<file path="src/rtl/vga_pkg.sv">
// Shared VGA types: output word layout, pipeline flags, default 640x480 timing
// and the colour-bar table used by the optional test pattern.
package vga_pkg;

    localparam int H_ACTIVE_DEF = 640;
    localparam int H_FP_DEF     = 16;
    localparam int H_SYNC_DEF   = 96;
    localparam int H_BP_DEF     = 48;
    localparam int V_ACTIVE_DEF = 480;
    localparam int V_FP_DEF     = 10;
    localparam int V_SYNC_DEF   = 2;
    localparam int V_BP_DEF     = 33;

    typedef logic [11:0] rgb444_t;

    typedef struct packed {
        logic [3:0] red;
        logic [3:0] green;
        logic [3:0] blue;
        logic       hsync;
        logic       vsync;
    } vga_out_t;

    // Raster flags that travel alongside a pixel read until its data returns
    typedef struct packed {
        logic active;
        logic hs;
        logic vs;
        logic fs;
        logic ls;
    } vga_flags_t;

    function automatic rgb444_t bar_colour(input logic [2:0] idx);
        case (idx)
            3'd0:    bar_colour = 12'hFFF;
            3'd1:    bar_colour = 12'hFF0;
            3'd2:    bar_colour = 12'h0FF;
            3'd3:    bar_colour = 12'h0F0;
            3'd4:    bar_colour = 12'hF0F;
            3'd5:    bar_colour = 12'hF00;
            3'd6:    bar_colour = 12'h00F;
            default: bar_colour = 12'h000;
        endcase
    endfunction

endpackage

</file>
<file path="src/rtl/vga_axis_counter.sv">
// One raster axis: free-running position counter with wrap, active-region
// and sync-pulse decodes. Instantiated once for h and once for v.
module vga_axis_counter
    import vga_pkg::*;
#(
    parameter int ACTIVE = H_ACTIVE_DEF,
    parameter int FP     = H_FP_DEF,
    parameter int SYNC   = H_SYNC_DEF,
    parameter int BP     = H_BP_DEF,
    parameter int W      = 10
) (
    input  logic         clk,
    input  logic         reset,
    input  logic         en,
    output logic [W-1:0] count,
    output logic         wrap,
    output logic         in_active,
    output logic         in_sync
);

    localparam int TOTAL = ACTIVE + FP + SYNC + BP;
    localparam logic [W-1:0] LAST    = W'(TOTAL - 1);
    localparam logic [W-1:0] ACT_END = W'(ACTIVE);
    localparam logic [W-1:0] SYNC_LO = W'(ACTIVE + FP);
    localparam logic [W-1:0] SYNC_HI = W'(ACTIVE + FP + SYNC);

    always_ff @(posedge clk) begin
        if (reset) begin
            count <= '0;
        end else if (en) begin
            count <= wrap ? '0 : count + W'(1);
        end
    end

    assign wrap      = (count == LAST);
    assign in_active = (count < ACT_END);
    assign in_sync   = (count >= SYNC_LO) && (count < SYNC_HI);

endmodule

</file>
<file path="src/rtl/vga_scanout.sv">
// VGA raster generator: issues framebuffer reads and emits registered RGB444 + syncs.
// Optional colour-bar test pattern is built only when VGA_TEST_PATTERN_EN is defined.
module vga_scanout
    import vga_pkg::*;
#(
    parameter int H_ACTIVE = H_ACTIVE_DEF,
    parameter int H_FP     = H_FP_DEF,
    parameter int H_SYNC   = H_SYNC_DEF,
    parameter int H_BP     = H_BP_DEF,
    parameter int V_ACTIVE = V_ACTIVE_DEF,
    parameter int V_FP     = V_FP_DEF,
    parameter int V_SYNC   = V_SYNC_DEF,
    parameter int V_BP     = V_BP_DEF,
    parameter bit HS_POL   = 1'b0,
    parameter bit VS_POL   = 1'b0,
    parameter int RD_LAT   = 1,
    parameter int ADDR_W   = 19
) (
    input  logic              vga_clk,
    input  logic              reset,
    input  logic              test_mode,
    output logic              pix_rd,
    output logic [ADDR_W-1:0] pix_addr,
    input  logic [11:0]       pix_data,
    output logic              frame_start,
    output logic              line_start,
    output logic [13:0]       vgaData
);

    localparam int H_TOTAL = H_ACTIVE + H_FP + H_SYNC + H_BP;
    localparam int V_TOTAL = V_ACTIVE + V_FP + V_SYNC + V_BP;
    localparam int H_W     = $clog2(H_TOTAL);
    localparam int V_W     = $clog2(V_TOTAL);

    logic [H_W-1:0] h_cnt;
    logic [V_W-1:0] v_cnt;
    logic           h_wrap, h_active, h_sync;
    logic           v_active, v_sync, v_wrap_unused;

    vga_axis_counter #(
        .ACTIVE(H_ACTIVE), .FP(H_FP), .SYNC(H_SYNC), .BP(H_BP), .W(H_W)
    ) u_h_axis (
        .clk(vga_clk), .reset(reset), .en(1'b1),
        .count(h_cnt), .wrap(h_wrap), .in_active(h_active), .in_sync(h_sync)
    );

    vga_axis_counter #(
        .ACTIVE(V_ACTIVE), .FP(V_FP), .SYNC(V_SYNC), .BP(V_BP), .W(V_W)
    ) u_v_axis (
        .clk(vga_clk), .reset(reset), .en(h_wrap),
        .count(v_cnt), .wrap(v_wrap_unused), .in_active(v_active), .in_sync(v_sync)
    );

    logic              active, origin, line_head;
    logic [ADDR_W-1:0] cur_addr;
    vga_flags_t        st_reg;
    logic [ADDR_W-1:0] addr_reg, next_addr_reg;

    assign active    = h_active && v_active;
    assign origin    = (h_cnt == '0) && (v_cnt == '0);
    assign line_head = (h_cnt == '0);
    assign cur_addr  = origin ? '0 : next_addr_reg;

    // Stage 0: read strobe and address leave the block registered
    always_ff @(posedge vga_clk) begin
        if (reset) begin
            st_reg        <= '0;
            addr_reg      <= '0;
            next_addr_reg <= '0;
        end else begin
            st_reg <= '{active: active, hs: h_sync, vs: v_sync,
                        fs: active && origin, ls: active && line_head};
            if (active) begin
                addr_reg      <= cur_addr;
                next_addr_reg <= cur_addr + ADDR_W'(1);
            end
        end
    end

    assign pix_rd   = st_reg.active;
    assign pix_addr = addr_reg;

    // Flags wait RD_LAT cycles so they meet the returning pixel data
    genvar gi;
    generate
        for (gi = 0; gi < RD_LAT; gi++) begin : g_pipe
            vga_flags_t flags_reg;
            if (gi == 0) begin : g_head
                always_ff @(posedge vga_clk) begin
                    if (reset) flags_reg <= '0;
                    else       flags_reg <= st_reg;
                end
            end else begin : g_body
                always_ff @(posedge vga_clk) begin
                    if (reset) flags_reg <= '0;
                    else       flags_reg <= g_pipe[gi-1].flags_reg;
                end
            end
        end
    endgenerate

    vga_flags_t tail_flags;
    rgb444_t    src_rgb;
    assign tail_flags = g_pipe[RD_LAT-1].flags_reg;

`ifdef VGA_TEST_PATTERN_EN
    localparam int BAR_W = H_ACTIVE / 8;

    logic        test_mode_reg, pat_sel;
    logic [2:0]  bar_idx;
    logic [12:0] pat_st_reg;

    // Mode is latched only at the frame origin so a frame never tears
    assign pat_sel = origin ? test_mode : test_mode_reg;
    assign bar_idx = 3'(h_cnt / H_W'(BAR_W));

    always_ff @(posedge vga_clk) begin
        if (reset) begin
            test_mode_reg <= 1'b0;
            pat_st_reg    <= '0;
        end else begin
            if (origin) test_mode_reg <= test_mode;
            pat_st_reg <= {pat_sel, bar_colour(bar_idx)};
        end
    end

    generate
        for (gi = 0; gi < RD_LAT; gi++) begin : g_pat
            logic [12:0] pat_reg;
            if (gi == 0) begin : g_head
                always_ff @(posedge vga_clk) begin
                    if (reset) pat_reg <= '0;
                    else       pat_reg <= pat_st_reg;
                end
            end else begin : g_body
                always_ff @(posedge vga_clk) begin
                    if (reset) pat_reg <= '0;
                    else       pat_reg <= g_pat[gi-1].pat_reg;
                end
            end
        end
    endgenerate

    logic [12:0] tail_pat;
    assign tail_pat = g_pat[RD_LAT-1].pat_reg;
    assign src_rgb  = tail_pat[12] ? tail_pat[11:0] : pix_data;
`else
    logic unused_test_mode;
    assign unused_test_mode = test_mode;
    assign src_rgb          = pix_data;
`endif

    vga_out_t out_reg;
    logic     fs_reg, ls_reg;

    always_ff @(posedge vga_clk) begin
        if (reset) begin
            out_reg <= '{red: 4'h0, green: 4'h0, blue: 4'h0,
                         hsync: ~HS_POL, vsync: ~VS_POL};
            fs_reg  <= 1'b0;
            ls_reg  <= 1'b0;
        end else begin
            {out_reg.red, out_reg.green, out_reg.blue} <= tail_flags.active ? src_rgb : 12'h000;
            out_reg.hsync <= tail_flags.hs ? HS_POL : ~HS_POL;
            out_reg.vsync <= tail_flags.vs ? VS_POL : ~VS_POL;
            fs_reg        <= tail_flags.fs;
            ls_reg        <= tail_flags.ls;
        end
    end

    assign vgaData     = out_reg;
    assign frame_start = fs_reg;
    assign line_start  = ls_reg;

endmodule
</file>
<file path="config.mk">
export PLATFORM = ihp-sg13g2
export DESIGN_NAME = vga_scanout
export DESIGN_NICKNAME = d
export VERILOG_FILES = /design/src/rtl/vga_pkg.sv /design/src/rtl/vga_axis_counter.sv /design/src/rtl/vga_scanout.sv
export SDC_FILE = /design/constraint.sdc
export NUM_CORES = 1
export LEC_CHECK = 0
export BUFFER_PORTS_ARGS = -buffer_cell sg13g2_buf_2
export CORE_MARGIN = 20
export CORE_UTILIZATION = 45
export CTS_BUF_LIST = sg13g2_buf_8
export CTS_CLUSTER_SIZE = 5
export DETAILED_ROUTE_END_ITERATION = 8
export PLACE_DENSITY = 0.66
export SLEW_MARGIN = 10
export SYNTH_ARGS = -nofsm -noshare
export SYNTH_HDL_FRONTEND = slang
export SYNTH_SLANG_ARGS = --single-unit
</file>
<file path="constraint.sdc">
create_clock -name vga_clk -period 3.4 [get_ports vga_clk]
set_clock_uncertainty 0.2 [all_clocks]
set_input_delay 0.68 -clock vga_clk [delete_from_list [all_inputs] [get_ports vga_clk]]
set_output_delay 0.68 -clock vga_clk [all_outputs]
set_load 0.005 [all_outputs]
</file>
# Word level (Yosys, flattened, before mapping)

Cells that the tools add are included.

Add/sub/neg operators: 3
$lt $le $gt $ge: 6
Equality and inequality tests: 2
Multiplexer cells: 4
Bitwise operators: 1
Reductions and logical operators: 10

Operators by type and width:

| operator                | count |
|---|---|
| $add A10 B1 Y10 const B | 2 |
| $eq A10 B10 Y1 const B  | 2 |
| $logic_not A10 Y1       | 2 |
| $lt A10 B10 Y1 const B  | 2 |
| $lt A10 B9 Y1 const B   | 2 |
| $add A19 B1 Y19 const B | 1 |
| $mux W19                | 1 |
| $ge A10 B10 Y1 const B  | 1 |
| $ge A10 B9 Y1 const B   | 1 |
| $mux W10                | 1 |
| $logic_and A1 B1 Y1     | 6 |
| $reduce_or A2 Y1        | 2 |
| $mux W1                 | 2 |
| $not A1 Y1              | 1 |

Flip-flop bits (word level): 84
Input bits: 15
Output and inout bits: 36
Logic and storage cells: 47

# Longest topological paths before layout

Gate-level depths: netlist of the first run.

Word-level depth: 4
Depth in mapped cells: 7
Mapped depth without buffers: 5

# Hierarchy

Synthesis of the first run repeated with hierarchy kept, for this count alone.

Cells, all modules: 400
Area total of the unflattened synthesis: 7191.8 µm²

Modules (own cells, without submodules):

| module                      | instances | cells each | area each (µm²) | sequential area each (µm²) |
|---|---|---|---|---|
| vga_scanout                 | 1         | 282        | 5196.0          | 3135.3 |
| vga_axis_counter (u_h_axis) | 1         | 62         | 1014.2          | 489.9 |
| vga_axis_counter (u_v_axis) | 1         | 56         | 981.6           | 489.9 |

# Worst setup path after synthesis of the first run

No wires, ideal clock.

Path type: input port to flip-flop
Start point: in reset
End point: reg out_reg, in the netlist vgaData[10]
Arrival time: 1.139 ns
Required time: 3.084 ns
Path slack: 1.945 ns
Cell stages on the path: 4
Path buffers: 2
Path through: buf_1 > nor2b_1 > buf_1 > and2_1

Longest elaborated chain between the ends: 1

RTL lines:

| item                       | RTL line           | text |
|---|---|---|
| from (decl)                | vga_scanout.sv:20  | `input logic reset,` |
| $reduce_or A2 Y1 (no line) | -                  |  |
| to (signal assigned)       | vga_scanout.sv:158 | `out_reg <= '{red: 4'h0, green: 4'h0, blue: 4'h0,` |
| to (decl)                  | vga_scanout.sv:153 | `vga_out_t out_reg;` |

Every way passes these cells.
A chain may end at the register's enable or synchronous reset.

# Worst setup path in the final report of the first run

Start point: reg u_h_axis.count[0]
End point: reg u_v_axis.count[3]

Longest elaborated chain between the ends: 1

RTL lines:

| item                   | RTL line               | text |
|---|---|---|
| from (decl)            | vga_axis_counter.sv:15 | `output logic [W-1:0] count,` |
| from (signal assigned) | vga_axis_counter.sv:31 | `count <= wrap ? '0 : count + W'(1);` |
| $eq A10 B10 Y1         | vga_axis_counter.sv:35 | `assign wrap = (count == LAST);` |
| to (signal assigned)   | vga_axis_counter.sv:31 |  |
| to (decl)              | vga_axis_counter.sv:15 |  |

Every way passes these cells.

==> flow_summary.rst, run 1 <==
.. list-table::
   :header-rows: 1

   * - Metric
     - Value
   * - Area contributors post-synth
     - dfrbpq_1 60%, nand2_1 4.6%, xor2_1 4.3%
   * - Y dimension of the die
     - 163 µm
   * - Remaining global-route overflow
     - 0
   * - RSZ-0062 raised after global routing
     - no
   * - Fin. max-slew vios
     - 0
   * - Share of post-route cells with drive strength above 1
     - 13.7%
   * - Core region area
     - 14,400 µm²
   * - Post CTS Setup Buffer Count
     - 0
   * - Cell at the root of the clock tree
     - buf_8
   * - Amount of wire on Metal3 after detailed routing
     - 4.86 mm
   * - Overall die area
     - 26,600 µm²
   * - Smallest setup slack after layout
     - ~1700 ps
   * - Per-cell via count in the routed design
     - 5.16
   * - TritonCTS clock tree
     - built
   * - I/O pin cnt
     - 51
   * - Area share of the largest cell type after synthesis
     - 60.4%
   * - Most used standard cells in the synthesized netlist
     - 84 x dfrbpq_1, 43 x nand2_1, 39 x nor2_1
   * - Violation count after the first detailed-route iteration
     - 106
   * - Cell row count
     - 31
   * - Number of port buffers
     - just under 50
   * - Number of H-tree levels
     - 4
   * - Endpoint type of the worst setup path
     - flop
   * - Count of mapped cells out of synthesis
     - 369
   * - Rel. slew slack
     - 87.6%
   * - Number of synthesized register bits
     - 84
   * - Post-synth cell types
     - 34
   * - Mapped Area
     - 6810 µm²
   * - Number of iterations in the first detailed-routing pass
     - 4
   * - Clock tree buffer depth
     - 2
   * - Die X-Extent
     - between 150 and 200 µm
   * - Clock insertion delay at the later pin of the skew report
     - 220 ps
   * - Most frequently used flop master after synthesis
     - dfrbpq_1
   * - Yosys warning total
     - 1
   * - Maximum frequency from static timing analysis
     - 0.595 GHz
   * - Count of final setup violators
     - 0
   * - Data required time at the worst endpoint
     - 3300 ps
   * - Number of instances resized during post-cts repair
     - 0
   * - Minimum setup slack after placement
     - 1500 ps
   * - Clock transition at the registers of the reported paths
     - 30 ps
   * - Clock buffers created by TritonCTS
     - 17
   * - Fin crit share
     - about 49%
   * - Post-layout instance count excluding filler cells
     - 532
   * - Routed wire per std cell
     - about 19 µm
   * - Metal2 wire length
     - 5.21 mm
   * - Failing checks
     - max-fanout violations
   * - Vias in the first global route
     - 2,852
   * - Setup Total Neg Slack
     - 0 ps
   * - Wirelength, routed
     - 10.3 mm
   * - P_leak
     - 418 nW
   * - Global-route usage over all layers
     - 5.54%
   * - Cell count after placement
     - 503
   * - Mean post-synth cell area
     - roughly 18 µm²
   * - Routed wire length on Metal4
     - ~190 µm
   * - Post-synthesis to final-layout area growth
     - 22.0%
   * - Final Net Count
     - between 500 and 600
   * - Highest net fanout along the worst path
     - 7
   * - Worst voltage drop across the vdd grid
     - 4210 µV
   * - Slew of the pin with the lowest slew margin
     - about 310 ps
   * - Final HPWL DP
     - around 8 mm
   * - Time the final worst path needs with I/O delays and setup
     - ~1700 ps
   * - Inserted Diodes
     - 0
   * - GP Congestion
     - 0.480
   * - Number of max-cap violations
     - 0
   * - Final Hold Viols
     - 0
   * - Post-synth top area cell
     - dfrbpq_1
   * - Number of max-fanout violations in the final report
     - 1
   * - Area after detailed placement
     - 7850 µm²
   * - HP Class
     - flop to flop
   * - Cell with the most instances after synthesis
     - dfrbpq_1
   * - Hold Buf Count CTS
     - 0
   * - Critical path startpoint category
     - flop
   * - Share of the yosys chip area belonging to registers
     - roughly three fifths
   * - Total power
     - 2.05 mW
   * - Final design area excluding fillers
     - 8320 µm²
   * - Setup CP Type
     - flop to flop
   * - Run status
     - finished with violations
   * - First-pass GRT wire length
     - 17.0 mm
   * - Via total after detailed routing
     - 2,746
   * - Antenna violations before repair
     - 0
   * - Starting Density
     - 47.3%
   * - Maximum number of pins on one net before global-route repair
     - 17
   * - Power density over cell area
     - about 250 nW/µm²
   * - Number of well taps
     - 0
   * - Signal arrival time at the worst endpoint
     - 1580 ps
   * - Number of design rule violations left after detail routing
     - 0
   * - Antenna-violating nets left
     - 0
   * - Clk sinks
     - 84
[final timing paths]
path                                           from                        endpoint  slack [ps]  cells after the start
setup / recovery       u_h_axis.count[0]$_SDFF_PP0_  u_v_axis.count[3]$_SDFFE_PP0P_        1720                      6
hold / removal    g_pipe[0].flags_reg[3]$_SDFF_PP0_           vgaData[1]$_SDFF_PP1_          50                      1
setup reg to reg       u_h_axis.count[0]$_SDFF_PP0_  u_v_axis.count[3]$_SDFFE_PP0P_        1720                      6
hold reg to reg   g_pipe[0].flags_reg[3]$_SDFF_PP0_           vgaData[1]$_SDFF_PP1_          50                      1
[through the flow]
stage / util (%) / hold slack (ps)
after floorplan: - / 35.4
after global placement: 54.5 / 40.8
after detailed placement: 54.5 / 43.7
after CTS: 57.7 / 53.1
after global routing: 57.7 / 47.4
final: 57.7 / 49.8
[worst max-delay path, cell delays in order, from the launching register on]
cell and delay (ps):
dfrbpq_1 240, nand4_1 250, nor4_2 330, buf_1 210
nand4_1 150, xor2_1 130, nor2_2 50
[cell families (layout without fill, tap and decap cells)]
kind of cell	after synthesis	in the layout	share of synthesized area, %
and+or+nand+nor	185	185	24.3
DFF	84	84	60.4
AOI/OAI and AO/OA	42	42	5.77
xor gates and xnor gates	28	28	5.96
buffers and inverters	28	108	3.17
other	1	84	0.106
muxes	1	1	0.293
[cells in the final DEF (no fill, tap or decap), types with 2 or more instances in the layout]
cell	n
a21oi_1	31
a22oi_1	5
and2_1	19
and3_1	4
and4_1	3
buf_1	22
buf_2	49
buf_8	17
dfrbpq_1	84
inv_1	20
nand2_1	43
nand2b_1	4
nand3_1	23
nand4_1	16
nor2_1	39
nor2b_1	9
nor3_1	7
nor4_1	7
o21ai_1	5
or4_1	2
tiehi	84
xnor2_1	8
xor2_1	20
[area by class of cell]
class	count	area, µm²
Fill cell	767	6080
Sequential cell	84	4120
Multi-Input combinational cell	256	2480
Tie cell	84	610
Timing Repair Buffer	71	604
Clock buffer	17	401
Clock inverter	12	65.3
Inverter	8	43.5
[metal layers]
metal | vias to the layer above | part of all wire, % | GRT usage [%]
Metal5 | - | 0.16 | 0
Metal4 | 2 | 1.9 | 0
Metal3 | 39 | 47 | 9.38
Metal2 | 1158 | 51 | 13.2
Metal1 | 1547 | - | -
[power breakdown]
group	total (mW)	internal, mW	switching (mW)
Combinational	0.0604	0.0212	0.0392
Sequential	1.36	1.35	0.00610
Clock	0.630	0.374	0.256
No activity file was read; power rests on OpenSTA's default activity.
==> run 2: changes to the inputs <==
--- a/config.mk
+++ b/config.mk
@@ -5,13 +5,14 @@
 export SDC_FILE = /design/constraint.sdc
 export NUM_CORES = 1
 export LEC_CHECK = 0
+export ABC_AREA = 1
 export BUFFER_PORTS_ARGS = -buffer_cell sg13g2_buf_2
 export CORE_MARGIN = 20
 export CORE_UTILIZATION = 45
 export CTS_BUF_LIST = sg13g2_buf_8
 export CTS_CLUSTER_SIZE = 5
 export DETAILED_ROUTE_END_ITERATION = 8
-export PLACE_DENSITY = 0.66
+export PLACE_DENSITY = 0.67
 export SLEW_MARGIN = 10
 export SYNTH_ARGS = -nofsm -noshare
 export SYNTH_HDL_FRONTEND = slang
==> constraint.sdc (replaced) <==
create_clock -name vga_clk -period 1.6 [get_ports vga_clk]
set_clock_uncertainty 0.2 [all_clocks]
set_input_delay 0.32 -clock vga_clk [delete_from_list [all_inputs] [get_ports vga_clk]]
set_output_delay 0.32 -clock vga_clk [all_outputs]
set_load 0.005 [all_outputs]
==> run 2 against run 1 <==
Net effect:
- routed wire length increased by 15%
- clock-buffer cell count did not move
- final cell count up 20%
- sequential share of layout area fell by 3.6 points
- global-route usage increased by 0.84 points
- highest routed layer is now Metal4
- the flow finishes with violations (max-fanout violations, negative setup slack)
- die area is 1.6% lower
- register-to-register slack worse by 1900 ps
- design area up 8.5%
- flip-flop and latch count is the same
- clock power up 120%
- total power increased by 110%
- utilization increased by 5.6 points
==> flow_summary.rst, run 2 <==
.. list-table::
   :header-rows: 1

   * - Metric
     - Value
   * - Wirelength, routed
     - 11.8 mm
   * - Post-synthesis to final-layout area growth
     - 35.3%
   * - Time the final worst path needs with I/O delays and setup
     - 1760 ps
   * - Critical path startpoint category
     - flop
   * - I/O pin cnt
     - 51
   * - End-of-flow core utilization
     - a little under two thirds
   * - Fin crit share
     - 110%
   * - Power density over cell area
     - slightly below 500 nW/µm²
   * - Most frequently used flop master after synthesis
     - dfrbpq_1
   * - Area share of the largest cell type after synthesis
     - 61.7%
   * - Post-synth top area cell
     - dfrbpq_1
   * - Post-synth cell types
     - 24
   * - Number of iterations in the first detailed-routing pass
     - 4
   * - Run status
     - finished with violations
   * - Count of mapped cells out of synthesis
     - approximately 400
   * - Cell at the root of the clock tree
     - buf_8
   * - TritonCTS clock tree
     - built
   * - Overall die area
     - 26,200 µm²
   * - Via total after detailed routing
     - 3,092
   * - Number of max-fanout violations in the final report
     - 1
   * - Number of synthesized register bits
     - 84
   * - Mean post-synth cell area
     - 17.0 µm²
   * - Number of port buffers
     - 49
   * - Antenna violations before repair
     - 0
   * - Main combinational cell family by area after synthesis
     - simple AND/OR/NAND/NOR gates
   * - Multiplexer fraction of the synthesized cell area
     - 0%
   * - Per-cell via count in the routed design
     - 4.85
   * - Antenna-violating nets left
     - 0
   * - Mapped Area
     - 6670 µm²
   * - Area fraction in compound gates after synthesis
     - 8.03%
   * - Hold Slack
     - 40.7 ps
   * - Final HPWL DP
     - 8.80 mm
   * - Number of design rule violations left after detail routing
     - 0
   * - Die X-Extent
     - 162 µm
   * - Setup CP Type
     - flop to flop
   * - Y dimension of the die
     - 162 µm
   * - Hold Buf Count CTS
     - 0
   * - Violation count after the first detailed-route iteration
     - 163
   * - Minimum setup slack after placement
     - -164 ps
   * - Number of well taps
     - 0
   * - Most used standard cells in the synthesized netlist
     - 84 x dfrbpq_1, 55 x nor2_1, 47 x nand2_1
   * - Most frequent cells in the layout
     - 84 x tiehi, 76 x buf_1, 72 x dfrbpq_1, 64 x buf_2, 44 x nor2_1
   * - First-pass GRT wire length
     - 19.2 mm
   * - Clock buffers created by TritonCTS
     - 17
   * - Rel. slew slack
     - around nine tenths
   * - Clock transition at the registers of the reported paths
     - 30 ps
   * - Remaining global-route overflow
     - 0
   * - Highest net fanout along the worst path
     - 4
   * - Maximum frequency from static timing analysis
     - 0.570 GHz
   * - Share of post-route cells with drive strength above 1
     - around 23%
   * - Count of final setup violators
     - 10
   * - Yosys warning total
     - 1
   * - Signal arrival time at the worst endpoint
     - 1660 ps
   * - Share of the yosys chip area belonging to registers
     - 61.7%
   * - Simple-gate share of the synthesized area
     - about 25%
   * - Worst voltage drop across the vdd grid
     - 7530 µV
   * - Fill cells
     - 765
   * - Starting Density
     - 46.8%
   * - Clock insertion delay at the later pin of the skew report
     - 230 ps
   * - Delay of the slowest critical-path stage
     - 190 ps
   * - Endpoint type of the worst setup path
     - flop
   * - Slew of the pin with the lowest slew margin
     - 255 ps
   * - Critical-path cell list
     - nor2_2 -> nand3_1 -> nor2_2 -> nand2_2 -> nand4_1 -> nor3_2 -> nand3_1 -> nor3_2 -> nand3_1 -> nor3_2 -> nand2_2 -> nand2_1 -> nor2b_2
   * - HP Class
     - flop to flop
   * - Final Net Count
     - 639
   * - Number of buffers and inverters on the critical path
     - 0
   * - Slowest cell on the critical path
     - dfrbpq_2
   * - Routed wire per std cell
     - ~19 µm
   * - RSZ-0062 raised after global routing
     - yes
   * - GP Congestion
     - 0.519
   * - Area contributors post-synth
     - dfrbpq_1 62%, nor2_1 6.0%, nand2_1 5.1%
   * - Final Hold Viols
     - 0
   * - Cell row count
     - 31
   * - Total power
     - 4.40 mW
   * - Inserted Diodes
     - 0
   * - Smallest setup slack after layout
     - -155 ps
   * - Xor and xnor area share after synthesis
     - less than 1%
   * - Global-route usage over all layers
     - 6.37%
   * - Core region area
     - 14,200 µm²
   * - Setup Total Neg Slack
     - -749 ps
   * - Fin. max-slew vios
     - 0
   * - Vias in the first global route
     - roughly 3,300
   * - Number of max-cap violations
     - 0
   * - Clk sinks
     - 84
   * - Commonest non-fill, non-tap cell in the layout
     - tiehi
   * - Maximum number of pins on one net before global-route repair
     - 17
   * - Number of H-tree levels
     - 4
   * - Failing checks
     - max-fanout violations, negative setup slack
   * - CP top delay family
     - simple AND/OR/NAND/NOR gates
   * - Data required time at the worst endpoint
     - around 1500 ps
   * - Cell with the most instances after synthesis
     - dfrbpq_1
   * - Clock tree buffer depth
     - 2
   * - P_leak
     - 366 nW
[run 2: final timing paths]
path,startpoint,endpoint,slack (ps),cells after the start
worst max-delay path,u_v_axis.count[5]$_SDFFE_PP0P_,next_addr_reg[18]$_SDFFE_PP0P_,-160,13
worst min-delay path,g_pipe[0].flags_reg[2]$_SDFF_PP0_,vgaData[0]$_SDFF_PP1_,40,1
worst max register to register,u_v_axis.count[5]$_SDFFE_PP0P_,next_addr_reg[18]$_SDFFE_PP0P_,-160,13
worst min register to register,g_pipe[0].flags_reg[2]$_SDFF_PP0_,vgaData[0]$_SDFF_PP1_,40,1
[run 2: stage by stage]
stage | cells | instance area (µm²)
3_5_place_dp | 594 | 8240
6_report | 637 | 9020
4_1_cts | 635 | 8830
2_1_floorplan | 475 | 7280
5_1_grt | 637 | 9020
3_3_place_gp | 594 | 8240
[run 2: cell type report]
type                    instances  area, µm²  share of cell area, %
tie cells                      84        610                   6.76
multi-input cells             262       2410                   26.8
flip-flops and latches         84       4140                   45.9
repair buffers                143       1180                   13.1
inverters                      32        192                   2.13
clock buffers                  17        401                   4.45
clock inverters                15       81.6                  0.905
[run 2: where the power goes]
group | switching (mW) | internal [mW]
Clock | 0.558 | 0.801
Combinational | 0.0950 | 0.0631
Sequential | 0.00716 | 2.87
[run 2: per-layer routing]
layer	global-route usage, %	wire, µm
Metal2	15.9	6470
Metal3	10.2	5130
Metal4	0.0699	222
Metal5	0	0
[run 2: what timing repair did]
item,in CTS,in global routing
endpoints found under the setup margin,14,35
gates resized for setup,9,52
setup buffers,9,24
pin swaps,7,16
endpoints found under the hold margin,0,0
[run 2: cell families (layout without fill, tap and decap cells)]
family	count (synthesis)	in the layout
buf+inv	45	207
simple gates	200	200
compound gates	59	59
other cells	1	84
xor+xnor	3	3
flops	84	84
==> run 3: changes to the inputs <==
==> constraint.sdc (replaced) <==
create_clock -name vga_clk -period 1.6 [get_ports vga_clk]
set_clock_uncertainty 0.2 [all_clocks]
set_input_delay 0.24 -clock vga_clk [delete_from_list [all_inputs] [get_ports vga_clk]]
set_output_delay 0.24 -clock vga_clk [all_outputs]
set_load 0.005 [all_outputs]
==> run 3 against run 2 <==
Net effect:
- the run still ends with max-fanout violations, negative setup slack unresolved
- die area unchanged
- clock power about the same
- register-to-register slack about the same
- combinational power increased by 4%
- fmax increased by 0.14%
- critical path depth unchanged
- global-route usage decreased by 0.12 points
- non-clock buffer count increased by 14
- critical path type unchanged
- largest cell class unchanged
==> flow_summary.rst, run 3 (synthesis gave the netlist of run 2 again) <==
.. list-table::
   :header-rows: 1

   * - Metric
     - Value
   * - Clock buffers created by TritonCTS
     - 17
   * - Clock transition at the registers of the reported paths
     - 30 ps
   * - Worst voltage drop across the vdd grid
     - roughly 14,000 µV
   * - First-pass GRT wire length
     - roughly 19 mm
   * - Setup crit start
     - u_v_axis.count[5]$_SDFFE_PP0P_
   * - Final HPWL DP
     - 8.38 mm
   * - Clk sinks
     - 84
   * - Post-layout instance count excluding filler cells
     - 651
   * - Starting Density
     - ~47%
   * - Global-route usage over all layers
     - 6.25%
   * - Die X-Extent
     - 162 µm
   * - Antenna-violating nets left
     - 0
   * - I/O pin cnt
     - 51
   * - P_leak
     - 367 nW
   * - Clock tree buffer depth
     - 2
   * - Routed wire per std cell
     - 17.7 µm
   * - Post-synthesis to final-layout area growth
     - 37.9%
   * - Rel. slew slack
     - 89.8%
   * - RSZ-0062 raised after global routing
     - yes
   * - Most frequent cells in the layout
     - 86 x buf_1, 84 x tiehi, 71 x dfrbpq_1, 56 x buf_2, 47 x nor2_1
   * - Number of max-cap violations
     - 0
   * - Maximum frequency from static timing analysis
     - 0.571 GHz
   * - TritonCTS clock tree
     - built
   * - Core region area
     - 14,200 µm²
   * - Cell row count
     - 31
   * - Maximum number of pins on one net before global-route repair
     - 17
   * - Per-cell via count in the routed design
     - 4.82
   * - Slew of the pin with the lowest slew margin
     - between 200 and 300 ps
   * - Power density over cell area
     - 479 nW/µm²
   * - Fin crit share
     - 110%
   * - Clock insertion delay at the later pin of the skew report
     - 230 ps
   * - HP Class
     - flop to flop
   * - Vias in the first global route
     - around 3,300
   * - Critical path startpoint category
     - flop
   * - Via total after detailed routing
     - 3,140
   * - Failing checks
     - max-fanout violations, negative setup slack
   * - Total power
     - 4.41 mW
   * - Violation count after the first detailed-route iteration
     - ~140
   * - Data required time at the worst endpoint
     - 1500 ps
   * - Number of well taps
     - 0
   * - Time the final worst path needs with I/O delays and setup
     - between 1500 and 2000 ps
   * - Remaining global-route overflow
     - 0
   * - Run status
     - finished with violations
   * - Signal arrival time at the worst endpoint
     - 1660 ps
   * - Smallest setup slack after layout
     - -153 ps
   * - Y dimension of the die
     - 162 µm
   * - Fin. max-slew vios
     - 0
   * - Overall die area
     - 26,200 µm²
   * - Number of design rule violations left after detail routing
     - 0
   * - Setup CP Type
     - flop to flop
   * - Inserted Diodes
     - 0
   * - Number of max-fanout violations in the final report
     - 1
   * - Fill cells
     - slightly above 700
   * - Number of port buffers
     - 49
   * - Commonest non-fill, non-tap cell in the layout
     - buf_1
   * - Final Net Count
     - 653
   * - Final Hold Viols
     - 0
   * - GP Congestion
     - 0.522
   * - Count of final setup violators
     - 9
   * - Number of H-tree levels
     - 4
   * - Wirelength, routed
     - 11.5 mm
   * - Number of iterations in the first detailed-routing pass
     - 4
   * - Hold path start
     - g_pipe[0].flags_reg[3]$_SDFF_PP0_
   * - Antenna violations before repair
     - 0
   * - Cell at the root of the clock tree
     - buf_8
   * - Share of post-route cells with drive strength above 1
     - roughly 20%
   * - Cell count after placement
     - 593
   * - Endpoint type of the worst setup path
     - flop
   * - R2R Path Start
     - u_v_axis.count[5]$_SDFFE_PP0P_
   * - Highest net fanout along the worst path
     - 4
## run 3: changes by cell type in the layout (fill, tap and decap cells not counted), sizes merged
cell,change
buf,+1
dlygate4sd3,+13
## run 3: repair_timing
action / CTS / global route
endpoints found under the hold margin: 14 / 0
resized for setup: 15 / 28
hold buffers: 13 / 0
pin swaps: 5 / 13
setup buffers: 6 / 14
setup endpoints to repair: 14 / 38
## run 3: critical path: stages (launching register included)
cell	delay, ps
dfrbpq_2	190
nor2_1	40
nand3_1	60
nor2_2	40
nand2_2	50
nand4_1	140
nor3_2	110
nand3_1	170
nor3_2	130
nand3_1	150
nor3_2	150
buf_1	100
nor2b_1	40
nor3_2	60
## run 3: per-layer routing
metal	track usage (%)	up-vias	wire length, µm
Metal1	-	1777	-
Metal2	15.9	1328	6170
Metal3	9.83	35	5210
Metal4	0	0	137
Metal5	0	-	0
## run 3: worst paths after layout
path / end / slack (ps) / depth (start not counted)
max: next_addr_reg[16]$_SDFFE_PP0P_ / -150 / 13
min: vgaData[1]$_SDFF_PP1_ / 40 / 1
max reg2reg: next_addr_reg[16]$_SDFFE_PP0P_ / -150 / 13
min reg2reg: vgaData[1]$_SDFF_PP1_ / 40 / 1
## run 3: cell type report
cell class / instances / area [µm²] / area share (%)
Inverter: 32 / 185 / 2.01
Clock buffer: 17 / 401 / 4.36
Tie cell: 84 / 610 / 6.63
Timing Repair Buffer: 157 / 1370 / 14.9
Clock inverter: 15 / 81.6 / 0.888
Multi-Input combinational cell: 262 / 2400 / 26.1
Sequential cell: 84 / 4140 / 45.0
## run 3: through the flow
step	worst slack, ps	hold slack [ps]	utilization (%)	cell area, µm²	setup TNS, ps
finish	-153	42.2	64.6	9190	-967
detailed placement	-173	33.5	57.8	8230	-1080
global route	-289	44.5	64.6	9190	-2970
floorplan	-94.6	31.4	-	7280	-276
global placement	-115	34.6	57.8	8230	-748
CTS	-130	41.9	63.5	9030	-808
## run 3: power breakdown
part / internal, mW / switching [mW]
Clock: 0.801 / 0.557
Sequential: 2.87 / 0.00735
Combinational: 0.0693 / 0.0961
